<file path="src/rtl/inst_mem_loader.sv">
// inst_mem_loader: writes a program image, received as a little-endian byte stream,
// into the instruction RAM and holds the core in reset until the image is complete.
//
// Image format: a 32-bit word count N (4 bytes, LSB first), then N words (4 bytes each,
// LSB first). Word i is written to BASE_ADDR + 4*i.
//
// Ports:
//   clk           system clock
//   rst           asynchronous reset, active-high
//   byte_valid_i  byte_i holds a valid byte
//   byte_i        stream byte
//   byte_ready_o  loader accepts a byte this cycle (registered)
//   reload_i      restart a load; honoured only once loading has finished or failed
//   mem_we_o      instruction RAM write strobe, one cycle per word
//   mem_addr_o    byte address of the word being written
//   mem_data_o    word being written
//   cpu_rst_o     active-high reset to the core; low only after a complete image
//   done_o        image loaded, core released
//   err_o         header word count exceeded MAX_WORDS
module inst_mem_loader #(
    parameter logic [31:0] BASE_ADDR = 32'h0000_0000,
    parameter int unsigned MAX_WORDS = 1024,
    parameter int unsigned CNT_W     = 11
) (
    input  logic        clk,
    input  logic        rst,
    input  logic        byte_valid_i,
    input  logic [7:0]  byte_i,
    output logic        byte_ready_o,
    input  logic        reload_i,
    output logic        mem_we_o,
    output logic [31:0] mem_addr_o,
    output logic [31:0] mem_data_o,
    output logic        cpu_rst_o,
    output logic        done_o,
    output logic        err_o
);

    typedef enum logic [2:0] {
        StHdr,
        StCheck,
        StData,
        StWrite,
        StDone,
        StErr
    } state_t;

    state_t           state;
    logic [1:0]       byte_idx;
    logic [CNT_W-1:0] word_cnt;
    logic [23:0]      asm_word;   // low three bytes; the fourth comes straight from byte_i
    logic [31:0]      hdr_n;

    logic        take;
    logic        last_byte;
    logic [31:0] word_full;
    logic [31:0] word_offset;
    logic        last_word;

    always_comb begin
        take        = byte_valid_i & byte_ready_o;
        last_byte   = (byte_idx == 2'd3);
        word_full   = {byte_i, asm_word};
        word_offset = 32'({word_cnt, 2'b00});
        last_word   = ((32'(word_cnt) + 32'd1) == hdr_n);
    end

    always_ff @(posedge clk or posedge rst) begin
        if (rst) begin
            state        <= StHdr;
            byte_idx     <= 2'd0;
            word_cnt     <= '0;
            asm_word     <= '0;
            hdr_n        <= '0;
            byte_ready_o <= 1'b0;
            mem_we_o     <= 1'b0;
            mem_addr_o   <= BASE_ADDR;
            mem_data_o   <= '0;
            cpu_rst_o    <= 1'b1;
            done_o       <= 1'b0;
            err_o        <= 1'b0;
        end else begin
            mem_we_o <= 1'b0;
            unique case (state)
                StHdr, StData: begin
                    byte_ready_o <= 1'b1;
                    if (take) begin
                        byte_idx <= byte_idx + 2'd1;
                        case (byte_idx)
                            2'd0:    asm_word[7:0]   <= byte_i;
                            2'd1:    asm_word[15:8]  <= byte_i;
                            2'd2:    asm_word[23:16] <= byte_i;
                            default: ;
                        endcase
                        if (last_byte) begin
                            // Drop ready now so the bubble cycle never sees a handshake.
                            byte_ready_o <= 1'b0;
                            if (state == StHdr) begin
                                hdr_n <= word_full;
                                state <= StCheck;
                            end else begin
                                mem_we_o   <= 1'b1;
                                mem_data_o <= word_full;
                                mem_addr_o <= BASE_ADDR + word_offset;
                                state      <= StWrite;
                            end
                        end
                    end
                end
                StCheck: begin
                    byte_ready_o <= 1'b0;
                    if (hdr_n == 32'd0) begin
                        state     <= StDone;
                        cpu_rst_o <= 1'b0;
                        done_o    <= 1'b1;
                    end else if (hdr_n > 32'(MAX_WORDS)) begin
                        state <= StErr;
                        err_o <= 1'b1;
                    end else begin
                        state        <= StData;
                        word_cnt     <= '0;
                        byte_ready_o <= 1'b1;
                    end
                end
                StWrite: begin
                    word_cnt <= word_cnt + {{(CNT_W-1){1'b0}}, 1'b1};
                    if (last_word) begin
                        state        <= StDone;
                        byte_ready_o <= 1'b0;
                        cpu_rst_o    <= 1'b0;
                        done_o       <= 1'b1;
                    end else begin
                        state        <= StData;
                        byte_ready_o <= 1'b1;
                    end
                end
                StDone, StErr: begin
                    byte_ready_o <= 1'b0;
                    if (reload_i) begin
                        state        <= StHdr;
                        byte_ready_o <= 1'b1;
                        cpu_rst_o    <= 1'b1;
                        done_o       <= 1'b0;
                        err_o        <= 1'b0;
                        word_cnt     <= '0;
                        byte_idx     <= 2'd0;
                    end
                end
                default: begin
                    state        <= StHdr;
                    byte_ready_o <= 1'b0;
                end
            endcase
        end
    end

endmodule

</file>
<file path="config.mk">
export PLATFORM = asap7
export DESIGN_NAME = inst_mem_loader
export DESIGN_NICKNAME = d
export VERILOG_FILES = /design/src/rtl/inst_mem_loader.sv
export SDC_FILE = /design/constraint.sdc
export NUM_CORES = 1
export LEC_CHECK = 0
export BUFFER_PORTS_ARGS = -buffer_cell BUFx4_ASAP7_75t_R
export CAP_MARGIN = 20
export CORE_MARGIN = 0.5
export CORE_UTILIZATION = 55
export CORNER = BC
export DETAILED_ROUTE_END_ITERATION = 6
export PLACE_DENSITY = 0.78
export REMOVE_ABC_BUFFERS = 1
export SLEW_MARGIN = 20
export SYNTH_ARGS = -nofsm -noshare
export SYNTH_HDL_FRONTEND = slang
export SYNTH_SLANG_ARGS = --single-unit
export TNS_END_PERCENT = 5
</file>
<file path="constraint.sdc">
# times in ps, capacitances in fF
create_clock -name clk -period 591 [get_ports clk]
set_input_delay 29.55 -clock clk [delete_from_list [all_inputs] [get_ports clk]]
set_output_delay 29.55 -clock clk [all_outputs]
set_load 2 [all_outputs]
</file>
==> results of run 1 <==
## power by group
group	switching, mW	total (mW)	leakage, nW	internal [mW]
sequential	0.0768	0.450	13.9	0.373
combinational	0.147	0.316	31.0	0.169
clock	0.115	0.361	4.94	0.245
## metal layers
metal | GRT usage, % | routed length [um]
M4 | 2.63 | 119
M5 | 3.57 | 50
M6 | 0 | 0
M7 | 0 | 0
M2 | 23.0 | 507
M3 | 21.4 | 756
## Yosys cell counts (3+ instances only)
library cell | count | area share, %
OR2x2 | 12 | 1.2
AOI21x1 | 22 | 3.0
NAND2x1 | 81 | 8.3
AND4x1 | 9 | 1.1
OA21x2 | 94 | 11
BUFx2 | 52 | 4.4
XNOR2x2 | 12 | 2.3
OR4x1 | 8 | 0.95
NOR2x1 | 7 | 0.72
OAI21x1 | 11 | 1.5
OA211x2 | 3 | 0.41
AND3x1 | 14 | 1.4
AND2x2 | 23 | 2.4
AO21x1 | 13 | 1.3
DFFASRHQNx1 | 120 | 53
INVx1 | 64 | 3.3
OR3x1 | 11 | 1.1
## cell type report
class,instances,area (sq um),area share [%]
tie,141,6.17,6.03
inverter,65,2.89,2.82
sequential,120,45.5,44.5
multi-input combinational,330,32.9,32.2
clock buffer,28,5.28,5.16
tap,92,2.68,2.62
timing repair buffer,69,6.84,6.69
## path summary, 6_finish.rpt
kind	endpoint	cells past startpoint	slack, ps
worst max-delay path	mem_data_o[5]$_DFFE_PP0P_	5	258
worst min-delay path	asm_word[16]$_DFFE_PP0P_	3	2
worst max register to register	mem_data_o[5]$_DFFE_PP0P_	5	258
worst min register to register	cpu_rst_o$_DFFE_PP1P_	1	39
max in group asynchronous	hdr_n[20]$_DFFE_PP0P_	3	460
min in group asynchronous	mem_addr_o[6]$_DFFE_PP0P_	2	7
## state kept, by name, summed over array words and instances (netlist names)
signal        count
mem_addr_o       11
cpu_rst_o         1
err_o             1
byte_ready_o      1
word_cnt         11
mem_data_o       32
done_o            1
mem_we_o          1
state             3
byte_idx          2
hdr_n            32
asm_word         24
## cells by family after synthesis
group | after synthesis
AND/OR/NAND/NOR | 170
flip-flops | 120
buffers and inverters | 120
other | 2
XOR/XNOR | 13
AO/OA/AOI/OAI | 147
## cells in the final DEF (no fill, tap or decap), drive strengths merged
cell type,synthesis,layout
DFFASRHQN,120,120
TIEHI,1,120
BUF,55,97
OA21,94,94
NAND2,81,81
INV,65,65
AND2,23,23
AOI21,22,22
TIELO,1,21
AND3,14,14
AO21,13,13
OR2,12,12
XNOR2,12,12
OR3,11,11
OAI21,11,11
AND4,9,9
OR4,8,8
NOR2,7,7
OA211,3,3
AND5,2,2
AO32,2,2
OR5,2,2
NOR3,1,1
OA222,1,1
XOR2,1,1
AO22,1,1
## stage by stage
step,worst slack (ps),instances
global route,254,845
CTS,271,845
floorplan,249,656
global placement,282,809
detailed placement,275,809
finish,258,845
## critical path: stages, from the launching register on
cell         delay (ps)
DFFASRHQNx1          52
OR4x1                37
OR3x1                64
INVx2                71
BUFx6f               33
OA21x2               28
## timing repair
action                    CTS  global route
resized for setup           0             0
hold endpoints to repair   32             0
hold buffers                8             0
setup buffers               0             0
==> flow_metrics.py, run 1 <==
metrics = {
    "synthesis": {
        "synth_xor_area_share_pct": 2.44,
        "ys.flop_type": "DFFASRHQNx1",
        "ys_async_sr_fraction_pct": 100,
        "synth-seq-cells": 120,
        "synth.distinct_cells": 29,
        "yosys.area_share.simple_pct": 17.9,
        "postSynthAreaPerCell_sq_um": 0.149,
        "yosysSeqAreaShare_pct": 53.2,
        "syn_area_sq_um": 85.5,
        "ys.warnings.count": 1,
        "synth_comb_area_leader": "compound AO/OA/AOI/OAI gates",
        "synth-compound-area-share_pct": 18.1,
        "synthCells": 572,
        "synth-adder-area-share_pct": 0,
    },
    "floorplan": {
        "io_pins": 81,
        "die_w_um": 13.5,
        "die_area_sq_um": 181,
        "fp-row-count": 46,
        "start_util_pct": 55.4,
        "die_y_um": 13.5,
        "core_area_sq_um": 154,
    },
    "global_routing": {
        "grt_max_degree": 70,
        "grt.overflow.total": 0,
        "grt_pass1_vias": 5191,
        "grt_pass1_wl_um": 2380,
        "grt_usage_pct": 10.3,
    },
    "min_path": {
        "hold_class": "in -> reg",
        "hold_start": "byte_i[0]",
    },
    "route": {
        "via_count": 5446,
        "via_per_inst": 6.44,
        "drc": 0,
        "drt_iter0_markers": 73,
        "wirelength_um": 1430,
        "drtPass1Iterations": 3,
        "post_drt_wl_per_cell_um": 1.70,
        "detail-route-antenna-nets": 0,
    },
    "sta": {
        "hold_slack_ps": 2.43,
        "final_hold_viol_count": 0,
        "fmax_mhz": 3000,
        "drv_slew": 0,
        "skew_ps": 4.50,
        "worst_slew_pin_slew_ps": 220,
        "maxSlewHeadroom_pct": 31.3,
        "period_share_pct": 56.4,
        "finalCriticalPeriod_ps": 333,
        "tns_ps": 0,
        "setup_viol": 0,
        "rsz0062_at_grt": "false",
    },
    "clock_network": {
        "clockBufferDepth": 2,
        "path_clk_slew_ps": 10,
        "htreeDepth": 4,
        "cts-root-buf": "BUFx4",
        "cts_sinks": 120,
        "cts_made_buffers": 17,
        "cts_tree": "built",
        "insertion_delay_ps": 61,
    },
    "setup_path": {
        "cp-start-kind": "flip-flop",
        "cp_max_fo": 43,
        "cp-startpoint": "byte_idx[0]$_DFFE_PP0P_",
        "crit_type": "reg -> reg",
        "r2r-start": "byte_idx[0]$_DFFE_PP0P_",
        "cp.arrival_ps": 378,
        "endpoint_kind": "flip-flop",
        "crit_required_ps": 636,
    },
    "finish": {
        "drive_above_1_share_pct": 32.5,
        "final_util_pct": 66.3,
        "area_growth_pct": 19.5,
        "num-nets-final": 756,
        "nFillCells": 796,
        "diodes": 0,
        "fin_area_sq_um": 102,
    },
    "placement": {
        "numPortBuffers": 59,
        "dpl_cell_area_sq_um": 96.3,
        "dpl.hpwl_um": 1020,
        "place_congestion": 0.528,
    },
    "pwr": {
        "p_leak_nw": 49.9,
        "power_per_cell_area_nw_per_um2": 11000,
        "power_mw": 1.13,
        "peakVddDrop_uv": 3560,
    },
    "outcome": {
        "outcome": "finished clean",
    },
    "run": {
        "max_cap_viol_count": 0,
    },
}
Power figures use the tool's default switching activity.
==> run 2: changes to the inputs <==
--- a/config.mk
+++ b/config.mk
@@ -5,10 +5,11 @@
 export SDC_FILE = /design/constraint.sdc
 export NUM_CORES = 1
 export LEC_CHECK = 0
+export ABC_AREA = 1
 export BUFFER_PORTS_ARGS = -buffer_cell BUFx4_ASAP7_75t_R
 export CAP_MARGIN = 20
 export CORE_MARGIN = 0.5
-export CORE_UTILIZATION = 55
+export CORE_UTILIZATION = 53
 export CORNER = BC
 export DETAILED_ROUTE_END_ITERATION = 6
 export PLACE_DENSITY = 0.78
==> constraint.sdc (replaced) <==
# times in ps, capacitances in fF
create_clock -name clk -period 305 [get_ports clk]
set_input_delay 15.25 -clock clk [delete_from_list [all_inputs] [get_ports clk]]
set_output_delay 15.25 -clock clk [all_outputs]
set_load 2 [all_outputs]
==> run 2 against run 1 <==
Area after synthesis increased by 7.0%. Register-to-register slack worse by 220 ps. First-iteration DRC count up 1.4%. Final cell count is 14% higher. Maximum frequency grew 26%. Worst setup slack worse by 220 ps. Flip-flop and latch count stayed put. Hold slack worse by 1.5 ps.
==> flow_metrics.py, run 2 <==
metrics = {
    "route": {
        "drt_iter0_markers": 74,
        "via_count": 5873,
        "via_per_inst": 6.10,
        "wirelength_um": 1550,
        "detail-route-antenna-nets": 0,
        "drtPass1Iterations": 3,
        "post_drt_wl_per_cell_um": 1.61,
        "drc": 0,
    },
    "pwr": {
        "p_seq_share_pct": 38.6,
        "peakVddDrop_uv": 4890,
        "power_per_cell_area_nw_per_um2": 17900,
        "p_leak_nw": 64.4,
        "internal_power_mw": 1.38,
        "p_comb_share_pct": 23.8,
        "pwr-share-clk_pct": 37.6,
        "switching_share_pct": 30.5,
        "power_switching_uw": 608,
    },
    "clock_network": {
        "cts_resized": 0,
        "path_clk_slew_ps": 11,
        "cts_sinks": 120,
        "htreeDepth": 4,
        "insertion_delay_ps": 61,
        "cts_made_buffers": 17,
        "clockBufferDepth": 2,
        "cts-root-buf": "BUFx4",
        "cts_tree": "built",
    },
    "floorplan": {
        "start_util_pct": 54.0,
        "io_pins": 81,
        "fp-row-count": 48,
        "core_area_sq_um": 169,
        "die_y_um": 14.1,
        "die_w_um": 14.1,
        "die_area_sq_um": 200,
    },
    "global_routing": {
        "grt_max_degree": 67,
        "grt_pass1_vias": 5509,
        "grt.overflow.total": 0,
        "grt_usage_pct": 10.1,
        "grt_pass1_wl_um": 2580,
    },
    "synthesis": {
        "synth-seq-cells": 120,
        "synth.distinct_cells": 30,
        "synth_top_area_share_pct": 49.7,
        "ys_async_sr_fraction_pct": 100,
        "syn_area_sq_um": 91.5,
        "ys.flop_type": "DFFASRHQNx1",
        "synthCells": 651,
        "yosysMostFrequentCell": "DFFASRHQNx1",
        "postSynthAreaPerCell_sq_um": 0.140,
        "synthTopCellsByArea": "DFFASRHQNx1 (50%), NOR2x1 (9.1%), NAND2x1 (7.8%), AO21x1 (6.7%), INVx1 (4.7%)",
        "synth_area_leader_cell": "DFFASRHQNx1",
        "synth_top_cells_by_count": "DFFASRHQNx1 (120), INVx1 (99), NOR2x1 (95), NAND2x1 (82), AO21x1 (70)",
        "ys.warnings.count": 1,
        "yosysSeqAreaShare_pct": 49.7,
    },
    "sta": {
        "finalCriticalPeriod_ps": 265,
        "drv_slew": 0,
        "period_share_pct": 87.0,
        "setup_viol": 0,
        "maxSlewHeadroom_pct": 40.7,
        "final_hold_viol_count": 0,
        "rsz0062_at_grt": "false",
        "fmax_mhz": 3770,
        "worst_slew_pin_slew_ps": 190,
        "skew_ps": 3.26,
    },
    "placement": {
        "place_congestion": 0.538,
        "numPortBuffers": 59,
        "dpl.hpwl_um": 1110,
        "dpl_cell_area_sq_um": 104,
    },
    "finish": {
        "area_growth_pct": 21.8,
        "fin_area_sq_um": 111,
        "num-nets-final": 865,
        "top_regs": "hdr_n: 32 flops, mem_data_o: 32 flops, asm_word: 24 flops",
        "drive_above_1_share_pct": 22.4,
        "final_util_pct": 65.8,
        "diodes": 0,
        "nFillCells": 846,
        "layout_common_cells": "DFFASRHQNx1 (120), TIEHIx1 (120), INVx1 (98)",
    },
    "min_path": {
        "hold_class": "in -> async",
    },
    "run": {
        "max_cap_viol_count": 0,
    },
    "setup_path": {
        "regToRegSetupSlack_ps": 40,
        "cp.arrival_ps": 311,
        "endpoint_kind": "flip-flop",
        "crit_type": "reg -> reg",
        "crit_required_ps": 350,
        "cp_max_fo": 7,
        "cp-start-kind": "flip-flop",
    },
    "outcome": {
        "outcome": "finished clean",
    },
}
## run 2: cell type report
class	instances	area (sq um)	share of cell area (%)
Clock buffer	29	5.55	4.98
Clock inverter	3	0.233	0.209
Inverter	101	4.48	4.02
Multi-Input combinational cell	380	37.9	34.0
Sequential cell	120	45.5	40.8
Tap cell	96	2.80	2.51
Tie cell	141	6.17	5.53
Timing Repair Buffer	92	8.82	7.92
## run 2: per-layer routing
layer | GRT usage, % | share of wire, % | wire length [um]
M3 | 20.2 | 51 | 792
M5 | 3.42 | 3.1 | 48
M7 | 0 | 0 | 0
M2 | 23.7 | 38 | 590
M4 | 2.36 | 7.4 | 115
M6 | 0 | 0 | 0
## run 2: worst max-delay path: stages (launching register included)
cell         delay, ps
DFFASRHQNx1         62
NOR2x2              27
NAND2x2             27
NOR2x2              25
INVx2               13
AND2x4              18
NOR2x1               9
NOR3x1              14
NAND3x1             12
OAI21x1             21
NAND2x1             11
AOI21x1             10
## run 2: final timing paths
check / start / endpoint / cells past startpoint
hold reg to reg: cpu_rst_o$_DFFE_PP1P_ / cpu_rst_o$_DFFE_PP1P_ / 1
min in group clk: byte_i[0] / mem_data_o[24]$_DFFE_PP0P_ / 4
setup reg to reg: word_cnt[1]$_DFFE_PP0P_ / done_o$_DFFE_PP0P_ / 11
hold / removal: rst / mem_addr_o[2]$_DFFE_PP0P_ / 4
max in group asynchronous: rst / mem_data_o[25]$_DFFE_PP0P_ / 5
setup / recovery: word_cnt[1]$_DFFE_PP0P_ / done_o$_DFFE_PP0P_ / 11
## run 2: kinds of logic (layout without fill, tap and decap cells)
group | Yosys count | after routing | synth area share [%]
DFF | 120 | 120 | 49.7
and+or+nand+nor | 223 | 223 | 23.4
xor gates and xnor gates | 15 | 15 | 2.65
AOI/OAI and AO/OA | 142 | 142 | 15.3
other | 2 | 141 | 0.0956
buffers and inverters | 149 | 225 | 8.82
## run 2: per-stage QoR
| step | instances | worst slack [ps] | setup TNS [ps] | power [mW] | hold WS (ps) |
|---|---|---|---|---|---|
| 2_1_floorplan | 742 | -49.4 | -2331 | 1.17 | 18.2 |
| 3_3_place_gp | 908 | 49.9 | 0 | 1.23 | 38.9 |
| 3_5_place_dp | 908 | 44.0 | 0 | 1.24 | 39.1 |
| 4_1_cts | 960 | 41.0 | 0 | 1.99 | 0.206 |
| 5_1_grt | 962 | 29.9 | 0 | 2.04 | 0.296 |
| 6_report | 962 | 39.6 | 0 | 1.99 | 0.883 |
## run 2: power groups by stage
stage,registers (mW),clock network [mW],logic (mW)
2_1_floorplan,0.769,0,0.402
3_3_place_gp,0.778,0,0.457
3_5_place_dp,0.778,0,0.463
4_1_cts,0.769,0.753,0.472
5_1_grt,0.775,0.772,0.497
6_report,0.769,0.747,0.474
## run 2: timing repair
item                      CTS  global route
setup buffers               0             0
hold endpoints to repair   72             3
hold buffers               20             2
==> run 3: changes to the inputs <==
--- a/config.mk
+++ b/config.mk
@@ -12,6 +12,7 @@
 export CORE_UTILIZATION = 53
 export CORNER = BC
 export DETAILED_ROUTE_END_ITERATION = 6
+export MAX_ROUTING_LAYER = M5
 export PLACE_DENSITY = 0.78
 export REMOVE_ABC_BUFFERS = 1
 export SLEW_MARGIN = 20
==> run 3 against run 2 <==
Power shrank 3.3%. Clock-buffer cell count fell by 6. Non-clock buffer count increased by 6. Combinational power about the same. Highest routed layer unchanged.
==> flow_metrics.py, run 3 (same netlist as run 2, synthesis figures left out) <==
metrics = {
    "sta": {
        "fin_ws_ps": 39.6,
        "maxSlewHeadroom_pct": 37.0,
        "hold_slack_ps": 1.39,
        "drv_slew": 0,
        "rsz0062_at_grt": "false",
        "setup_viol": 0,
        "final_hold_viol_count": 0,
        "worst_slew_pin_slew_ps": 201,
        "fmax_mhz": 3770,
        "period_share_pct": 87.0,
        "skew_ps": 3.51,
        "finalCriticalPeriod_ps": 265,
    },
    "route": {
        "detail-route-antenna-nets": 0,
        "drc": 0,
        "drtPass1Iterations": 3,
        "dr_wl_m4_um": 112,
        "routed-wl-m3_um": 795,
        "drt_iter0_markers": 96,
        "drt-m2-wl_um": 584,
        "post_drt_wl_per_cell_um": 1.59,
        "wirelength_um": 1540,
        "via_count": 5850,
        "via_per_inst": 6.04,
    },
    "floorplan": {
        "io_pins": 81,
        "fp-row-count": 48,
        "die_y_um": 14.1,
        "die_w_um": 14.1,
        "core_area_sq_um": 169,
        "die_area_sq_um": 200,
        "start_util_pct": 54.0,
    },
    "setup_path": {
        "crit_type": "reg -> reg",
        "cp-start-kind": "flip-flop",
        "cp_max_fo": 7,
        "regToRegSetupSlack_ps": 40,
        "cp.arrival_ps": 311,
        "crit_required_ps": 351,
        "endpoint_kind": "flip-flop",
    },
    "clock_network": {
        "htreeDepth": 4,
        "cts_tree": "built",
        "postCtsHoldBufs": 28,
        "cts-root-buf": "BUFx4",
        "clockBufferDepth": 2,
        "path_clk_slew_ps": 11,
        "cts_made_buffers": 17,
        "cts_resized": 0,
        "cts_sinks": 120,
        "insertion_delay_ps": 62,
        "post_cts.repair.setup_buffers": 0,
    },
    "finish": {
        "top_regs": "hdr_n: 32 flops, mem_data_o: 32 flops, asm_word: 24 flops",
        "layout_common_cells": "DFFASRHQNx1 (120), TIEHIx1 (120), INVx1 (98)",
        "multi_input_area_sq_um": 37.9,
        "area_growth_pct": 21.7,
        "fin_cells": 968,
        "diodes": 0,
        "num-nets-final": 871,
        "seq_area_sq_um": 45.5,
        "drive_above_1_share_pct": 22.9,
        "fin_area_sq_um": 111,
        "nFillCells": 840,
    },
    "run": {
        "max_cap_viol_count": 0,
    },
    "global_routing": {
        "grt_usage_pct": 13.3,
        "grt_pass1_vias": 5631,
        "grt_pass1_wl_um": 2600,
        "grt.overflow.total": 0,
        "grt_max_degree": 67,
    },
    "pwr": {
        "peakVddDrop_uv": 5420,
        "p_leak_nw": 64.4,
        "power_per_cell_area_nw_per_um2": 17300,
    },
    "outcome": {
        "outcome": "finished clean",
    },
    "placement": {
        "place_congestion": 0.584,
        "numPortBuffers": 59,
        "dp.cells": 908,
        "dp_worst_setup_slack_ps": 43.2,
        "dpl.hpwl_um": 1120,
        "dpl_cell_area_sq_um": 104,
    },
    "min_path": {
        "hold_class": "in -> async",
    },
}
-- run 3: critical path, cell delays in order (launching register included) --
cell and delay [ps]:
DFFASRHQNx1 61, NOR2x2 27, NAND2x2 27, NOR2x2 25, INVx2 13, AND2x4 18, NOR2x1 9, NOR3x1 14
NAND3x1 12, OAI21x1 21, NAND2x1 11, AOI21x1 10
-- run 3: power breakdown --
group / switching [mW] / internal, mW / total (mW)
combinational: 0.254 / 0.219 / 0.474
clock: 0.258 / 0.425 / 0.682
sequential: 0.111 / 0.658 / 0.768
-- run 3: layout make-up --
cell class	instances	area share, %
well taps	96	2.51
repair buffers	98	8.32
tie cells	141	5.54
multi-input cells	380	34.0
flip-flops and latches	120	40.9
inverters	101	4.02
clock inverters	9	0.668
clock buffers	23	4.03
-- run 3: layer usage --
| metal | part of all wire (%) | GRT usage [%] |
|---|---|---|
| M2 | 38 | 23.6 |
| M3 | 52 | 20.7 |
| M4 | 7.3 | 2.84 |
| M5 | 2.9 | 3.17 |
| M6 | 0 | - |
| M7 | 0 | - |
-- run 3: stage by stage --
step / setup TNS [ps] / total power [mW] / util, %
2_1_floorplan: -2331 / 1.17 / -
3_3_place_gp: 0 / 1.23 / 61.4
3_5_place_dp: 0 / 1.24 / 61.4
4_1_cts: 0 / 1.93 / 65.7
5_1_grt: 0 / 1.98 / 65.7
6_report: 0 / 1.92 / 65.7
-- run 3: path summary, 6_finish.rpt --
check,from,endpoint,cells after the start
setup / recovery,word_cnt[1]$_DFFE_PP0P_,done_o$_DFFE_PP0P_,11
hold / removal,rst,mem_addr_o[2]$_DFFE_PP0P_,4
setup reg to reg,word_cnt[1]$_DFFE_PP0P_,done_o$_DFFE_PP0P_,11
hold reg to reg,cpu_rst_o$_DFFE_PP1P_,cpu_rst_o$_DFFE_PP1P_,1
max in group asynchronous,rst,mem_data_o[25]$_DFFE_PP0P_,5
min in group clk,byte_i[0],asm_word[16]$_DFFE_PP0P_,4
